`src/rtl/alu_exec_pkg.sv`:
```
// ---------------------------------------------------------------------------
// alu_exec_pkg
// Shared types for the execute-stage ALU:
//   alu_operation_type : decoded operation coming from ALU control
//   alu_state_type     : execute-stage sequencing (IDLE / SHIFT / DONE)
// Helpers:
//   is_shift_op        : true for SLL/SRL/SRA
//   is_known_op        : true for every encoded operation
// ---------------------------------------------------------------------------
package alu_exec_pkg;

  typedef enum logic [3:0] {
    ALU_ADD  = 4'd0,
    ALU_SUB  = 4'd1,
    ALU_SLL  = 4'd2,
    ALU_SLT  = 4'd3,
    ALU_SLTU = 4'd4,
    ALU_XOR  = 4'd5,
    ALU_SRL  = 4'd6,
    ALU_SRA  = 4'd7,
    ALU_OR   = 4'd8,
    ALU_AND  = 4'd9,
    ALU_LUI  = 4'd10
  } alu_operation_type;

  typedef enum logic [1:0] {
    IDLE  = 2'd0,
    SHIFT = 2'd1,
    DONE  = 2'd2
  } alu_state_type;

  function automatic logic is_shift_op(alu_operation_type op);
    return (op == ALU_SLL) || (op == ALU_SRL) || (op == ALU_SRA);
  endfunction

  function automatic logic is_known_op(alu_operation_type op);
    return op inside {ALU_ADD, ALU_SUB, ALU_SLL, ALU_SLT, ALU_SLTU, ALU_XOR,
                      ALU_SRL, ALU_SRA, ALU_OR, ALU_AND, ALU_LUI};
  endfunction

endpackage

```
`src/rtl/alu_exec_if.sv`:
```
// ---------------------------------------------------------------------------
// alu_exec_if
// Issue/result handshake bundle of the execute-stage ALU.
//   in_valid/in_ready   : operation transfer (issue -> ALU)
//   op, a, b            : decoded operation and XLEN operands
//   out_valid/out_ready : result transfer (ALU -> writeback/branch)
//   result, zero        : computed value and its ==0 flag
//   busy                : iterative shift in progress
// master = issue/writeback side, slave = the ALU.
// ---------------------------------------------------------------------------
interface alu_exec_if #(parameter int XLEN = 32);
  import alu_exec_pkg::*;

  logic              in_valid;
  logic              in_ready;
  alu_operation_type op;
  logic [XLEN-1:0]   a;
  logic [XLEN-1:0]   b;
  logic              out_valid;
  logic              out_ready;
  logic [XLEN-1:0]   result;
  logic              zero;
  logic              busy;

  modport master (
    output in_valid, op, a, b, out_ready,
    input  in_ready, out_valid, result, zero, busy
  );

  modport slave (
    input  in_valid, op, a, b, out_ready,
    output in_ready, out_valid, result, zero, busy
  );

endinterface

```
`src/rtl/alu_exec_shifter.sv`:
```
// ---------------------------------------------------------------------------
// alu_shifter
// Iterative one-bit-per-cycle shift engine.
// Ports:
//   clk, rst_n          : clock, asynchronous active-low reset
//   load                : capture value_in / shamt_in / direction
//   left, arith         : SLL when left, else SRA when arith, else SRL
//   value_in, shamt_in  : operand and shift amount
//   value_out           : working value shifted one more position
//   done                : the shift performed at the coming edge is the last
// ---------------------------------------------------------------------------
module alu_shifter #(
  parameter  int XLEN = 32,
  localparam int SHW  = $clog2(XLEN)
) (
  input  logic            clk,
  input  logic            rst_n,
  input  logic            load,
  input  logic            left,
  input  logic            arith,
  input  logic [XLEN-1:0] value_in,
  input  logic [SHW-1:0]  shamt_in,
  output logic [XLEN-1:0] value_out,
  output logic            done
);

  logic [XLEN-1:0] work_q;
  logic [SHW-1:0]  cnt_q;
  logic            left_q;
  logic            arith_q;
  logic [XLEN-1:0] shifted;

  always_comb begin
    if (left_q) shifted = {work_q[XLEN-2:0], 1'b0};
    else        shifted = {arith_q & work_q[XLEN-1], work_q[XLEN-1:1]};
  end

  // datapath: working value and direction, no reset needed
  always_ff @(posedge clk) begin
    if (load) begin
      work_q  <= value_in;
      left_q  <= left;
      arith_q <= arith;
    end else if (cnt_q != '0) begin
      work_q  <= shifted;
    end
  end

  // control: remaining shift count
  always_ff @(posedge clk or negedge rst_n) begin
    if (!rst_n)              cnt_q <= '0;
    else if (load)           cnt_q <= shamt_in;
    else if (cnt_q != '0)    cnt_q <= cnt_q - SHW'(1);
  end

  assign value_out = shifted;
  assign done      = (cnt_q == SHW'(1));

endmodule

```
`src/rtl/alu_exec.sv`:
```
// ---------------------------------------------------------------------------
// alu_exec
// Execute-stage ALU. Logic/arithmetic/compare ops complete one cycle after
// acceptance; shifts run on an iterative engine (shamt+1 cycles) unless
// ALU_BARREL_SHIFT_EN is defined, in which case shifts are single-cycle too
// and busy is tied low.
// Ports:
//   clk   : clock
//   rst_n : asynchronous active-low reset
//   io    : alu_exec_if.slave (in_valid/in_ready, op, a, b,
//           out_valid/out_ready, result, zero, busy)
// Configuration macro: ALU_BARREL_SHIFT_EN
// ---------------------------------------------------------------------------
module alu_exec
  import alu_exec_pkg::*;
#(
  parameter int XLEN = 32
) (
  input  logic       clk,
  input  logic       rst_n,
  alu_exec_if.slave  io
);

  localparam int SHW = $clog2(XLEN);

  alu_state_type   state_q, state_d;
  logic [XLEN-1:0] result_q, result_d;
  logic            zero_q;
  logic            res_en;
  logic            in_ready_c;
  logic            accept;

  // Single-cycle result for an accepted op. Without the barrel shifter a
  // shift only reaches here with shamt==0, so it passes a through.
  function automatic logic [XLEN-1:0] compute(alu_operation_type o,
                                               logic [XLEN-1:0] x,
                                               logic [XLEN-1:0] y);
    logic signed [XLEN-1:0] xs;
    logic signed [XLEN-1:0] ys;
    xs = x;
    ys = y;
    case (o)
      ALU_ADD:  return x + y;
      ALU_SUB:  return x - y;
      ALU_XOR:  return x ^ y;
      ALU_OR:   return x | y;
      ALU_AND:  return x & y;
      ALU_SLT:  return {{(XLEN-1){1'b0}}, (xs < ys)};
      ALU_SLTU: return {{(XLEN-1){1'b0}}, (x < y)};
      ALU_LUI:  return y;
`ifdef ALU_BARREL_SHIFT_EN
      ALU_SLL:  return x << y[SHW-1:0];
      ALU_SRL:  return x >> y[SHW-1:0];
      ALU_SRA:  return xs >>> y[SHW-1:0];
`else
      ALU_SLL, ALU_SRL, ALU_SRA: return x;
`endif
      default:  return '0;
    endcase
  endfunction

`ifndef ALU_BARREL_SHIFT_EN
  logic [SHW-1:0]  shamt;
  logic            load_sh;
  logic [XLEN-1:0] sh_value;
  logic            sh_done;

  assign shamt = io.b[SHW-1:0];

  alu_shifter #(.XLEN(XLEN)) u_shifter (
    .clk       (clk),
    .rst_n     (rst_n),
    .load      (load_sh),
    .left      (io.op == ALU_SLL),
    .arith     (io.op == ALU_SRA),
    .value_in  (io.a),
    .shamt_in  (shamt),
    .value_out (sh_value),
    .done      (sh_done)
  );
`endif

  always_comb begin
    state_d    = state_q;
    in_ready_c = 1'b0;
    res_en     = 1'b0;
    result_d   = result_q;
`ifndef ALU_BARREL_SHIFT_EN
    load_sh    = 1'b0;
`endif
    case (state_q)
      IDLE:  in_ready_c = 1'b1;
      SHIFT: begin
`ifndef ALU_BARREL_SHIFT_EN
        if (sh_done) begin
          state_d  = DONE;
          res_en   = 1'b1;
          result_d = sh_value;
        end
`else
        state_d = IDLE;
`endif
      end
      DONE: begin
        in_ready_c = io.out_ready;
        if (io.out_ready) state_d = IDLE;
      end
      default: state_d = IDLE;
    endcase

    accept = io.in_valid && in_ready_c;
    if (accept) begin
`ifndef ALU_BARREL_SHIFT_EN
      if (is_shift_op(io.op) && (shamt != '0)) begin
        state_d = SHIFT;
        load_sh = 1'b1;
      end else
`endif
      begin
        state_d  = DONE;
        res_en   = 1'b1;
        result_d = compute(io.op, io.a, io.b);
      end
    end
  end

  // result register stage: zero flag registered together with result
  always_ff @(posedge clk or negedge rst_n) begin
    if (!rst_n) begin
      state_q  <= IDLE;
      result_q <= '0;
      zero_q   <= 1'b1;
    end else begin
      state_q <= state_d;
      if (res_en) begin
        result_q <= result_d;
        zero_q   <= (result_d == '0);
      end
    end
  end

`ifndef SYNTHESIS
  always_ff @(posedge clk) begin
    if (rst_n && accept && !is_known_op(io.op))
      $error("alu_exec: unknown op %0d", io.op);
  end
`endif

  assign io.in_ready  = in_ready_c;
  assign io.out_valid = (state_q == DONE);
  assign io.result    = result_q;
  assign io.zero      = zero_q;
`ifdef ALU_BARREL_SHIFT_EN
  assign io.busy      = 1'b0;
`else
  assign io.busy      = (state_q == SHIFT);
`endif

endmodule

```
`src/flat_wrapper.sv`:
```
// flat-port wrapper written by rule: the top's interface ports become plain ports
module alu_exec_flat import alu_exec_pkg::*;
#(
  parameter int XLEN = 32
)
  (clk, rst_n, io_in_valid, io_op, io_a, io_b, io_out_ready, io_in_ready, io_out_valid, io_result, io_zero, io_busy);
  alu_exec_if #(.XLEN(XLEN)) io_i ();
  input  logic clk;
  input  logic rst_n;
  input wire logic [$bits(io_i.in_valid)-1:0] io_in_valid;
  input wire logic [$bits(io_i.op)-1:0] io_op;
  input wire logic [$bits(io_i.a)-1:0] io_a;
  input wire logic [$bits(io_i.b)-1:0] io_b;
  input wire logic [$bits(io_i.out_ready)-1:0] io_out_ready;
  output wire logic [$bits(io_i.in_ready)-1:0] io_in_ready;
  output wire logic [$bits(io_i.out_valid)-1:0] io_out_valid;
  output wire logic [$bits(io_i.result)-1:0] io_result;
  output wire logic [$bits(io_i.zero)-1:0] io_zero;
  output wire logic [$bits(io_i.busy)-1:0] io_busy;
  assign io_i.in_valid = io_in_valid;
  assign io_i.op = io_op;
  assign io_i.a = io_a;
  assign io_i.b = io_b;
  assign io_i.out_ready = io_out_ready;
  assign io_in_ready = io_i.in_ready;
  assign io_out_valid = io_i.out_valid;
  assign io_result = io_i.result;
  assign io_zero = io_i.zero;
  assign io_busy = io_i.busy;
  alu_exec #(.XLEN(XLEN)) u_core (.clk(clk), .rst_n(rst_n), .io(io_i));
endmodule
```
`config.mk`:
```
export PLATFORM = asap7
export DESIGN_NAME = alu_exec_flat
export DESIGN_NICKNAME = d
export VERILOG_FILES = /design/src/rtl/alu_exec_pkg.sv /design/src/rtl/alu_exec_if.sv /design/src/rtl/alu_exec_shifter.sv /design/src/rtl/alu_exec.sv /design/src/flat_wrapper.sv
export SDC_FILE = /design/constraint.sdc
export NUM_CORES = 1
export LEC_CHECK = 0
export ABC_AREA = 1
export BUFFER_PORTS_ARGS = -buffer_cell BUFx2_ASAP7_75t_R
export CAP_MARGIN = 0
export CORE_MARGIN = 1.5
export CORE_UTILIZATION = 50
export CORNER = BC
export DETAILED_ROUTE_END_ITERATION = 10
export PLACE_DENSITY = 0.7
export SETUP_SLACK_MARGIN = 50.0
export SYNTH_ARGS = -nofsm -noshare
export SYNTH_HDL_FRONTEND = slang
export SYNTH_SLANG_ARGS = --single-unit
```
`constraint.sdc`:
```
# times in ps, capacitances in fF
create_clock -name clk -period 510 [get_ports clk]
set_input_delay 102 -clock clk [delete_from_list [all_inputs] [get_ports clk]]
set_output_delay 102 -clock clk [all_outputs]
set_load 0.5 [all_outputs]
```
# Yosys cells after proc, flatten, opt, wreduce, memory -nomap -nowiden
# Cells that the tools add are included.
[classes]
n_addsub = 3
magnitude_cmp = 2
eq_ne = 16
mux = 22
bitwise = 4
reduce_logical = 12
[op_table]
columns = ["operator", "count"]
rows = [
  ["case mux 32 bit (9 select lines)", 1],
  ["two-way mux 32 bit", 7],
  ["less-than comparator 32 bit", 2],
  ["adder 32 bit", 1],
  ["AND 32 bit", 1],
  ["logical NOT 32 bit", 1],
  ["OR 32 bit", 1],
  ["subtractor 32 bit", 1],
  ["bitwise XOR 32 bit", 1],
  ["equality test 4 x 3 -> 1 bit, second input constant", 4],
  ["equality test 4 bit, second input constant", 3],
  ["two-way mux 5 bit", 2],
  ["nonzero test 5 bit", 2],
  ["equality test 4 x 2 -> 1 bit, second input constant", 2],
  ["two-way mux 2 bit", 4],
  ["two-way mux 1 bit", 6],
  ["case mux 2 bit (3 select lines)", 1],
  ["equality test 5 x 1 -> 1 bit, second input constant", 1],
  ["subtractor 5 x 1 -> 5 bit, second input constant", 1],
  ["equality test 4 x 1 -> 1 bit, second input constant", 1],
  ["logical NOT 4 bit", 1],
  ["!= test 3 x 1 -> 1 bit, second input constant", 1],
  ["!= test 3 x 2 -> 1 bit, second input constant", 1],
  ["AND reduction 3 bit", 1],
  ["10 further kinds", 12],
]
[totals]
ff_bits = 74
in_bits = 72
output_inout_bits = 36

# Longest topological paths before layout
# Gate-level depths: netlist of the first run.
[logic_depth]
ltp_word = 7
depth_mapped = 21
ltp_nobuf = 20

# Hierarchy
# From an unflattened synthesis of the first run, not the netlist that was laid out.
[unflattened]
cells_unflattened = 1747
hier_area_um2 = 186.128
[modules_own_cells]
columns = ["module", "instances", "cells_per_inst", "area_per_inst_um2", "seq_area_each_um2"]
rows = [
  ["alu_exec", 1, 1380, 142.009, 13.268],
  ["alu_shifter", 1, 367, 44.119, 11.810],
]

# Worst setup path before layout of the first run
# No wires, ideal clock.
[synth_path]
path_type = "input port to flip-flop"
from = "input io_a[19]"
to = "register u_core.zero_q (netlist: u_core.io.zero)"
setup_time_ps = 6.1
arrival_time_ps = 411.1
t_required_ps = 503.9
slack_ps = 92.9
cell_stages = 21
n_path_buf = 1
path_cell_list = "BUFx3 XNOR2x2 NAND2x1 INVx2 NAND2x1 INVx1 AO21x1 NAND2x1 NAND2x1 OAI21x1 AO21x1 OA21x2 FAx1 OR4x1 AND5x1 AOI21x1 NOR2x1 NAND3x1 NOR2x1 NAND3x1 OAI21x1"
[synth_between]
elab_chain_cells = 5
[synth_rtl]
columns = ["item", "line_no", "source"]
rows = [
  ["start: declaration", "flat_wrapper.sv:12", "input wire logic [$bits(io_i.a)-1:0] io_a;"],
  ["subtractor 32 bit, or another cell as far along", "alu_exec.sv:44", "ALU_SUB: return x - y;"],
  ["case mux 32 bit (9 select lines) *", "alu_exec.sv:42", "case (o)"],
  ["two-way mux 32 bit *", "alu_exec.sv:114", "if (is_shift_op(io.op) && (shamt != '0)) begin"],
  ["two-way mux 32 bit *", "alu_exec.sv:112", "if (accept) begin"],
  ["logical NOT 32 bit *", "alu_exec.sv:137", "zero_q <= (result_d == '0);"],
  ["end signal: assignment", "alu_exec.sv:137", ""],
  ["end: declaration", "alu_exec.sv:28", "logic zero_q;"],
]
# Every way passes the cells marked *; elsewhere a longest branch is shown, timed or not.
# A chain may end at the register's enable or synchronous reset.

# Worst setup path after layout of the first run
[layout_path]
from = "input io_a[28]"
to = "register u_core.zero_q (netlist: u_core.io.zero)"
# Same word-level chain as after synthesis.

==> impl_results.md, run 1 <==
- Most common cell after layout, fill and taps aside: INVx1
- Largest net degree at the start of global routing: roughly 40
- Final setup fails: 0
- Clock Skew: 3.50 ps
- Diode count: 0
- Crit end category: register
- DIE AREA: around 470 sq um
- Row count: 68
- Starting density of the core: 50.7%
- Post-CTS setup buffer count: 0
- Final worst-path cycle share: 77.8%
- Status: completed
- Min Tclk post-route: 397 ps
- Via count: around 15k
- Clock-pin slew on the worst setup and hold paths: about 18 ps
- CTS tree: built
- P&R area growth vs syn: 6.00%
- Root Driver: BUFx4
- Total Wirelength: 5.01 mm
- Largest family of logic cells by synthesized area: compound AO/OA/AOI/OAI gates
- Wire per inst: 2.70 microns
- Worst VDD drop: 3.25 mV
- I/O pins: 108
- WP data required: approximately 550 ps
- Worst Path Arrival: ~440 ps
- Layout Nets: 1,788
- Num CTS Buffers: 9
- Dominant synthesized flop cell: DFFASRHQNx1
- Total Negative Setup Slacks: 0 ps
- Final Cell Area: 183 sq um
- Worst path most repeated cell: NAND2x1
- Routability cong.: ~0.63
- RSZ-0062 raised after global routing: false
- XOR/XNOR Fraction of Synth Area: ~4.7%
- Initial DRT Pass Iterations: 4
- Fmax: 2520 MHz
- Most frequent cells in the layout: 277 x INVx1, 195 x NAND2x1, 177 x NOR2x1
- Simple-Gate Fraction of Synth Area: 32.1%
- Detail Route Antenna Nets: 0
- Register area: 25.1 sq um
- Unique masters post-synth: 46
- Gr usage total: 12.8%
- Worst path top cell family by delay: simple AND/OR/NAND/NOR gates
- Core area: between 300 and 400 sq um
- Post-Syn Instances: about 1.6k
- Register area share after synthesis: 14.5%
- CP max stage delay: 27 ps
- CTS Hold Bufs: 0
- Max-cap violations: 0
- Syn. warnings: 1
- Layout cell share with drive strength beyond 1: roughly a fifth
- Post-layout util: 53.7%
- Pwr Density: ~8200 mW/mm^2
- Grt ovf: 0
- CP max FO: 8
- Slowest CP cell: OR4x1
- Multi-input gate area: 128 sq um
- Post_cts resized: 0
- Post-synthesis async set-or-reset flop share: 54.1%
- Port bufs: ~110
- Compound-gate portion of the synthesized area: 36.4%
- Synth Cell Area: 173 sq um
- Buf/Inv on CP: 2
- Post-synthesis adder-cell area fraction: less than 1%
- Least-Margin Pin Slew: approximately 140 ps
- Fin. Hold Viols: 0
- Fillers: slightly below 2k
- HP Class: register to register
- Synth Area per Inst: 0.107 sq um
- Placed inst area: about 180 sq um
- Chip Width: 21.6 microns
- Clk Latency, worst-skew pair: 48 ps
- Slew HR: 56.3%
- Slew Limit Fails: 0
- Via density: 7.98
- First-pass GRT wire length: 7.30 mm
- Seq cells post-synth: 74
- Startpoint class of the critical path: input pin
- Vias in the first global route: between 10k and 15k
- DRC: 0
- Die Ht: 21.6 microns
- Worst path cell trace: BUFx2 -> INVx1 -> NAND2x1 -> NAND2x1 -> NAND2x1 -> NOR2x1 -> AND2x2 -> NAND2x1 -> AOI21x1 -> OAI21x1 -> AO21x1 -> OA21x2 -> FAx1 -> OR4x1 -> AND5x1 -> AOI21x1 -> NOR2x1 -> NAND3x1 -> NOR2x1 -> NAND3x1 -> OAI21x1
- WS Path Type: input pin to register
- DRT iter0 DRCs: between 200 and 300
- Total clock sinks: 74
- Hpwl dp: 4.18 mm
- CTS Buffer Depth: 2
- Pleak: 105 nW
- Htree depth: 3
metal layers:
metal	routed length [microns]	track usage, %	vias up
M1	-	-	5457
M2	1650	29.7	7966
M3	2370	25.4	1212
M4	834	4.18	143
M5	152	2.73	4
M6	0	0	0
M7	0	0	-
path summary, 6_finish.rpt:
path | start | end | slack [ps] | cells past startpoint
hold reg to reg | u_core.io.result[2] | u_core.io.result[2] | 50 | 2
setup / recovery | io_a[28] | u_core.io.zero | 113 | 21
max in group asynchronous | rst_n | u_core.io.zero | 382 | 1
hold / removal | u_core.io.result[2] | u_core.io.result[2] | 50 | 2
setup reg to reg | u_core.state_q[1] | u_core.io.zero | 137 | 12
min in group asynchronous | rst_n | u_core.io.result[25] | 76 | 1
worst min-delay path: cells and delay by family (launching register included):
family	cells	cell delay (ps)
compound gates	1	16
flops	1	39
buf+inv	1	8
power breakdown:
part	internal [W]	switching [W]
clock	0.0000805	0.0000794
sequential	0.000350	0.0000540
combinational	0.000372	0.000564
total	0.000802	0.000697
synthesized netlist by cell type (all sizes together), types with 2 or more instances:
library cell  count  area, sq um
INV             301         13.6
NAND2           218         20.4
NOR2            189         17.2
AOI21           169         19.7
OAI21           153         17.8
AO21             68         5.95
BUF              68         6.21
AND2             60         5.37
AO221            44         6.42
AND3             42         3.69
DFFASRHQN        40         15.2
DFFHQN           34         9.91
OA21             30         3.06
XOR2             30         4.83
AO32             28         3.27
NAND3            27         4.33
AOI22            23         3.35
NOR3             21         3.37
XNOR2            21         3.37
AO22              7        0.919
AOI221            6         1.22
MAJ               6        0.787
OR2               6        0.525
OAI22             4        0.583
FA                3        0.612
OR4               3        0.306
OA211             2        0.233
cell type report:
type	instances	share of cell area [%]
multi-input cells	1165	69.8
flip-flops and latches	74	13.7
inverters	301	7.41
repair buffers	122	4.97
well taps	136	2.16
tie cells	40	0.955
clock buffers	12	0.851
clock inverters	3	0.135
kinds of logic after synthesis:
family | Yosys count
AO/OA/AOI/OAI | 536
other | 1
AND/OR/NAND/NOR | 569
adder cells (fa/ha/maj) | 9
XOR/XNOR | 51
buffers and inverters | 369
flip-flops | 74
flip-flops by register name (all words and copies together), names as in the netlist:
| register | count |
|---|---|
| u_core.u_shifter.work_q | 32 |
| u_core.state_q | 2 |
| u_core.u_shifter.arith_q | 1 |
| u_core.u_shifter.left_q | 1 |
| u_core.u_shifter.cnt_q | 5 |
| u_core.io.zero | 1 |
| u_core.io.result | 32 |
through the flow:
step / hold slack [ps] / cells / total power [W] / setup WS, ps
after floorplan: 47.5 / 1648 / 0.00118 / 92.9
after global placement: 49.2 / 1838 / 0.00133 / 72.3
after detailed placement: 49.4 / 1838 / 0.00134 / 68.7
after CTS: 49.7 / 1853 / 0.00149 / 119
after global routing: 51.2 / 1853 / 0.00155 / 106
final: 49.8 / 1853 / 0.00150 / 113
No activity file was read; power rests on OpenSTA's default activity.
==> run 2, diff against run 1 <==
ABC_AREA = 0   (was 1)
clock period = 390 ps   (was 510 ps; I/O delays follow)
==> impl_results.md, run 2 <==
- Status: finished, violations left (was completed)
- Failing checks: negative setup slack
- First-pass GRT wire length: 7.41 mm (was 7.30 mm)
- Largest net degree at the start of global routing: 35 (was 41)
- Most frequent cells in the layout: 260 x BUFx3, 197 x AO21x1, 144 x INVx1, 144 x AND2x2, 97 x BUFx2 (was 277 x INVx1, 195 x NAND2x1, 177 x NOR2x1)
- Root Driver: BUFx4 (unchanged)
- Total Wirelength: 4.92 mm (was 5.01 mm)
- Detail Route Antenna Nets: 0 (unchanged)
- Row count: 66 (was 68)
- Hpwl dp: 4.04 mm (was 4.18 mm)
- DRT M2 WL: 1.65 mm (about the same)
- CTS tree: built (unchanged)
- Synth Cell Area: 164 sq um (was 173 sq um)
- Fin. Hold Viols: 0 (unchanged)
- Total Power: 0.00238 W (was 0.00150 W)
- Most common cell after layout, fill and taps aside: BUFx3 (was INVx1)
- Layout Nets: 1,835 (was 1,788)
- Register area share after synthesis: 15.3% (was 14.5%)
- Commonest cells post-synth: 198 x AO21x1, 150 x INVx1, 147 x AND2x2 (was 277 x INVx1, 195 x NAND2x1, 177 x NOR2x1)
- Clk Latency, worst-skew pair: 50 ps (was 48 ps)
- Share of the synthesized area in the top cell type: 10.6% (was 11.4%)
- Max-cap violations: 0 (unchanged)
- Dominant synthesized flop cell: DFFASRHQNx1 (unchanged)
- Final setup fails: 1 (was 0)
- Sequential share of power: 24.7% (was 26.9%)
- Core area: 321 sq um (was 341 sq um)
- Slew HR: 73.4% (was 56.3%)
- Crit. Startpoint: io_a[4] (was io_a[28])
- Wire per inst: 2.59 microns (was 2.70 microns)
- Routability cong.: 0.617 (was 0.633)
- Clock Skew: 3.80 ps (was 3.50 ps)
- Clock-pin slew on the worst setup and hold paths: 10 ps (was 18 ps)
- Die Ht: 21.1 microns (was 21.6 microns)
- Via density: 8.22 (was 7.98)
- Post-layout util: 61.3% (was 53.7%)
- Pleak: 125 nW (was 105 nW)
- Area contributors post-synth: AO21x1 11%, DFFASRHQNx1 9.3%, AND2x2 7.9% (was AOI21x1 11%, OAI21x1 10%, NAND2x1 9.9%)
- CTS Hold Bufs: 0 (unchanged)
- Crit end category: register (unchanged)
- Grt ovf: 0 (unchanged)
- Initial DRT Pass Iterations: 4 (unchanged)
- Worst R2R End: u_core.io.zero (unchanged)
- Port bufs: 107 (unchanged)
- Wire length on M3: 2.30 mm (was 2.37 mm)
- Seq cells post-synth: 74 (unchanged)
- Dominant cell type by area after synthesis: AO21x1 (was AOI21x1)
- PnR worst setup slack: -22.0 ps (was 113 ps)
- Unique masters post-synth: 53 (was 46)
- Fmax: 2430 MHz
- Worst Path Arrival: 444 ps (was 439 ps)
- Synth Area per Inst: 0.114 sq um (was 0.107 sq um)
- Sw power: 0.000909 W (was 0.000697 W)
- Top routing layer used: M5
- Final worst-path cycle share: 106%
- HP Class: input pin to asynchronous set/reset pin (was register to register)
- RSZ-0062 raised after global routing: true (was false)
- Slew Limit Fails: 0 (unchanged)
- Switching part of the total: 38.1% (was 46.5%)
- Int Power: 0.00147 W (was 0.000802 W)
- Post-synthesis async set-or-reset flop share: 54.1% (unchanged)
- Count leader, synth: AO21x1 (was INVx1)
- DRC: 0 (unchanged)
- Wire length on M4: 857 microns (was 834 microns)
- Via count: 15.6k (was 14.8k)
- Total clock sinks: 74 (unchanged)
- Num CTS Buffers: 9 (unchanged)
- DIE AREA: 445 sq um (was 466 sq um)
- Diode count: 0 (unchanged)
- Layout cell share with drive strength beyond 1: 47.8% (was 20.5%)
- Combinational share of power: 63.5% (was 62.4%)
- Least-Margin Pin Slew: 85.0 ps (was 140 ps)
- Syn. warnings: 1 (unchanged)
- WS Path Type: input pin to register (unchanged)
- WP data required: 422 ps (was 552 ps)
- DRT iter0 DRCs: 428 (was 275)
- Min Tclk post-route: between 400 and 500 ps
- Reg2Reg Setup Slack: 37 ps (was 137 ps)
- Post-Syn Instances: 1,442 (was 1,609)
- Starting density of the core: 50.9% (was 50.7%)
- Worst VDD drop: 3.93 mV (was 3.25 mV)
- P&R area growth vs syn: 20.3% (was 6.00%)
- Worst R2R Start: u_core.u_shifter.cnt_q[2] (was u_core.state_q[1])
- I/O pins: 108 (unchanged)
- Pwr Density: 12,100 mW/mm^2 (was 8180 mW/mm^2)
- Vias in the first global route: 13.6k (was 12.8k)
- CTS Buffer Depth: 2 (unchanged)
- Startpoint class of the critical path: input pin (unchanged)
- Clock power share: 11.8% (was 10.7%)
- Worst r2r path cells: 12 (unchanged)
- Gr usage total: 12.8% (about the same)
- Htree depth: 3 (unchanged)
- CP max FO: 2 (was 8)
- Chip Width: 21.1 microns (was 21.6 microns)
## run 2: changes by cell type after synthesis, moves of 34 or more
cell | previous run | this run
NAND2x1 | 195 | 59
OAI21x1 | 153 | 22
AO21x1 | 68 | 198
INVx1 | 277 | 150
NOR2x1 | 177 | 52
AOI21x1 | 169 | 49
AND2x2 | 58 | 147
MAJx2 | 6 | 60
BUFx2 | 39 | 89
OA211x2 | 2 | 49
AO22x1 | 7 | 41
## run 2: worst max-delay path by stage
| stage | end | slack [ps] |
|---|---|---|
| after CTS | u_core.io.zero | -24 |
| final | u_core.io.zero | -22 |
| after floorplan | u_core.io.zero | -74 |
| after detailed placement | u_core.io.zero | -80 |
| after global routing | u_core.io.zero | -29 |
| after global placement | u_core.io.zero | -78 |
## run 2: kinds of logic after synthesis
logic type / count (synthesis) / share of synthesized area (%)
AO/OA/AOI/OAI: 570 / 40.8
XOR/XNOR: 65 / 6.39
adder cells (fa/ha/maj): 63 / 5.18
buffers and inverters: 273 / 10.4
flip-flops: 74 / 15.3
other: 1 / 0.0267
AND/OR/NAND/NOR: 396 / 21.9
## run 2: timing repair
item / CTS / global route
pin swaps: 16 / 10
gates resized for setup: 34 / 14
endpoints found under the setup margin: 5 / 6
setup buffers: 8 / 8
## run 2: per-layer routing
| metal | track usage (%) | vias up |
|---|---|---|
| M1 | - | 5775 |
| M4 | 4.60 | 108 |
| M6 | 0 | 0 |
| M3 | 25.0 | 1370 |
| M2 | 30.6 | 8333 |
| M5 | 2.02 | 0 |
| M7 | 0 | - |
## run 2: area by class of cell
type | instances | area, sq um
Clock buffer | 13 | 2.49
Clock inverter | 1 | 0.0729
Fill cell | 1832 | 124
Inverter | 152 | 6.81
Multi-Input combinational cell | 1094 | 122
Sequential cell | 74 | 25.1
Tap cell | 132 | 3.85
Tie cell | 40 | 1.75
Timing Repair Buffer | 389 | 34.9
## run 2: worst max-delay path, cell delays in order
cell and delay (ps):
BUFx12f 10, XOR2x2 19, AO211x2 17, AO31x2 17, AND3x4 22, OAI21x1 14, AOI21x1 12, OA21x2 20
OA21x2 17, MAJx2 19, MAJx2 19, MAJx2 21, FAx1 18, NOR2x1 10, AO21x1 15, AO32x1 20
AO21x1 18, OAI21x1 11, AND3x1 19, AND5x1 25, AO32x2 20
## run 2: power by group through the flow
stage,registers [W],logic [W],clock network (W)
floorplan,0.000575,0.00117,0
global placement,0.000593,0.00147,0
detailed placement,0.000594,0.00148,0
CTS,0.000587,0.00149,0.000282
global route,0.000596,0.00157,0.000291
finish,0.000588,0.00151,0.000282
## run 2: metrics by stage
step                cell area [sq um]  hold WS, ps  worst slack (ps)  cells  setup TNS (ps)
detailed placement                191         49.9             -80.3   1865            -176
floorplan                         167         44.1             -74.0   1481           -90.9
global placement                  191         50.2             -77.9   1865            -165
global route                      197         41.1             -28.9   1895           -28.9
finish                            197         41.2             -22.0   1895           -22.0
CTS                               196         41.6             -23.8   1887           -23.8
==> run 3, diff against run 2 <==
CORE_ASPECT_RATIO = 1.5   (was not set)
==> impl_results.md, run 3 (synthesis results as in run 2) <==
- Htree depth: 3 (unchanged)
- Initial DRT Pass Iterations: 4 (unchanged)
- WP data required: 416 ps (was 422 ps)
- I/O pins: 108 (unchanged)
- Crit end category: register (unchanged)
- WS Path Type: input pin to register (unchanged)
- Slew Limit Fails: 0 (unchanged)
- Final worst-path cycle share: 109% (was 106%)
- Status: finished, violations left (unchanged)
- Root Driver: BUFx8 (was BUFx4)
- Clock power share: 10.3% (was 11.8%)
- Detail Route Antenna Nets: 0 (unchanged)
- Hpwl dp: 4.06 mm (was 4.04 mm)
- Pleak: 124 nW (was 125 nW)
- Chip Width: 17.8 microns (was 21.1 microns)
- Die Ht: 25.2 microns (was 21.1 microns)
- Max-cap violations: 0 (unchanged)
- DIE AREA: 447 sq um (was 445 sq um)
- CTS tree: built (unchanged)
- Clock-pin slew on the worst setup and hold paths: 12 ps (was 10 ps)
- DRC: 0 (unchanged)
- Failing checks: negative setup slack (unchanged)
- Pwr Density: 11,900 mW/mm^2 (was 12,100 mW/mm^2)
- Sw power: 0.000905 W (was 0.000909 W)
- Layout Cells excl Fill: 1,930 (was 1,895)
- PnR worst setup slack: -33.9 ps (was -22.0 ps)
- Sequential share of power: 25.1% (was 24.7%)
- Fillers: 1,865 (was 1,832)
- Clk Latency, worst-skew pair: 42 ps (was 50 ps)
- Gr usage total: 12.6% (was 12.8%)
- Diode count: 0 (unchanged)
- Port bufs: 107 (unchanged)
- Total Power: 0.00234 W (was 0.00238 W)
- Layout Nets: 1,838 (was 1,835)
- Wire length on M4: 641 microns (was 857 microns)
- Clock Skew: 2.84 ps (was 3.80 ps)
- Switching part of the total: 38.6% (was 38.1%)
- Largest net degree at the start of global routing: 41 (was 35)
- Core area: 322 sq um (was 321 sq um)
- Grt ovf: 0 (unchanged)
- CTS Hold Bufs: 0 (unchanged)
- HP Class: register to register (was input pin to asynchronous set/reset pin)
- Placed cells: 1,899 (was 1,865)
- First-pass GRT wire length: 7.31 mm (was 7.41 mm)
- Vias in the first global route: 13.7k (was 13.6k)
- Worst VDD drop: 5.97 mV (was 3.93 mV)
- Final setup fails: 1 (unchanged)
- Row count: 81 (was 66)
- Int Power: 0.00144 W (was 0.00147 W)
- Most frequent cells in the layout: 264 x BUFx3, 197 x AO21x1, 146 x INVx1 (was 260 x BUFx3, 197 x AO21x1, 144 x INVx1, 144 x AND2x2, 97 x BUFx2)
- Fin. Hold Viols: 0 (unchanged)
- Startpoint class of the critical path: input pin (unchanged)
- P&R area growth vs syn: 20.8% (was 20.3%)
- Placed inst area: 193 sq um (was 191 sq um)
- Most common cell after layout, fill and taps aside: BUFx3 (unchanged)
- CTS Buffer Depth: 2 (unchanged)
- Total Negative Setup Slacks: -33.9 ps (was -22.0 ps)
- Wire per inst: 2.52 microns (was 2.59 microns)
- Via count: 15.5k (was 15.6k)
- Final Cell Area: 198 sq um (was 197 sq um)
- CP max FO: 2 (unchanged)
- Worst Path Arrival: 450 ps (was 444 ps)
- Least-Margin Pin Slew: 141 ps (was 85.0 ps)
- Num CTS Buffers: 9 (unchanged)
- Combinational share of power: 64.6% (was 63.5%)
- Starting density of the core: 50.8% (was 50.9%)
- Wire length on M3: 2.56 mm (was 2.30 mm)
- DRT iter0 DRCs: 404 (was 428)
- Routability cong.: 0.653 (was 0.617)
- Total Wirelength: 4.87 mm (was 4.92 mm)
- Fmax: 2360 MHz (was 2430 MHz)
- Slew HR: 56.0% (was 73.4%)
- DRT M2 WL: 1.54 mm (was 1.65 mm)
- Via density: 8.05 (was 8.22)
- Layout cell share with drive strength beyond 1: 47.9% (was 47.8%)
- Min Tclk post-route: 424 ps (was 412 ps)
- Total clock sinks: 74 (unchanged)
- RSZ-0062 raised after global routing: true (unchanged)
==> run 3: cell types whose count changed in the layout (fill, tap and decap cells not counted), moves of 2 or more <==
cell,previous run,this run
INVx1,144,146
BUFx10,8,0
BUFx6f,22,25
BUFx3,260,264
BUFx8,1,9
==> run 3: area by class of cell <==
cell class | instances | area, sq um | share of cell area (%)
clock buffers | 13 | 2.10 | 1.06
multi-input cells | 1094 | 122 | 61.7
inverters | 152 | 6.78 | 3.43
clock inverters | 3 | 0.190 | 0.0959
tie cells | 40 | 1.75 | 0.885
well taps | 162 | 4.72 | 2.39
flip-flops and latches | 74 | 25.1 | 12.7
repair buffers | 392 | 35.2 | 17.8
==> run 3: what timing repair did <==
action / CTS / global route
endpoints found under the setup margin: 6 / 7
resized for setup: 46 / 3
pin swaps: 22 / 16
setup buffers: 13 / 2
==> run 3: stage by stage <==
step                hold WS [ps]  util, %  worst slack, ps
CTS                         50.1     61.3            -29.3
detailed placement          49.5     59.7            -85.7
global route                51.1     61.3            -37.0
finish                      50.2     61.3            -33.9
global placement            49.5     59.7            -79.8
floorplan                   44.1        -            -74.0
==> run 3: path summary, 6_finish.rpt <==
kind                                      startpoint                   endpoint  slack [ps]  cells past startpoint
setup / recovery                             io_a[4]             u_core.io.zero         -34                     21
setup reg to reg           u_core.u_shifter.cnt_q[2]             u_core.io.zero          37                     13
max in group asynchronous                      rst_n             u_core.io.zero         268                      1
hold reg to reg             u_core.u_shifter.arith_q   u_core.u_shifter.arith_q          50                      2
min in group asynchronous                      rst_n  u_core.u_shifter.cnt_q[3]          54                      1
hold / removal              u_core.u_shifter.arith_q   u_core.u_shifter.arith_q          50                      2
==> run 3: power by group through the flow <==
stage | Combinational (W) | Sequential (W) | Clock [W]
after floorplan | 0.00117 | 0.000575 | 0
after global placement | 0.00147 | 0.000595 | 0
after detailed placement | 0.00148 | 0.000596 | 0
after CTS | 0.00150 | 0.000589 | 0.000242
after global routing | 0.00156 | 0.000596 | 0.000250
final | 0.00151 | 0.000589 | 0.000241
==> run 3: metal layers <==
layer  global-route usage [%]  vias up
M1                          -     5783
M2                       26.8     8310
M3                       28.1     1333
M4                       2.89      118
M5                       2.78        2
M6                          0        0
M7                          0        -
==> run 3: critical path, stage by stage <==
cell and delay (ps):
BUFx12f 10, XOR2x2 20, AO211x2 18, AO31x2 16, AND3x4 21, OAI21x1 15, AOI21x1 13, OA21x2 20
OA21x2 17, MAJx2 19, MAJx2 19, MAJx2 21, FAx1 17, NOR2x1 10, AO21x1 15, AO32x1 20
AO21x1 18, OAI21x1 12, AND3x1 19, AND5x1 25, AO32x2 22
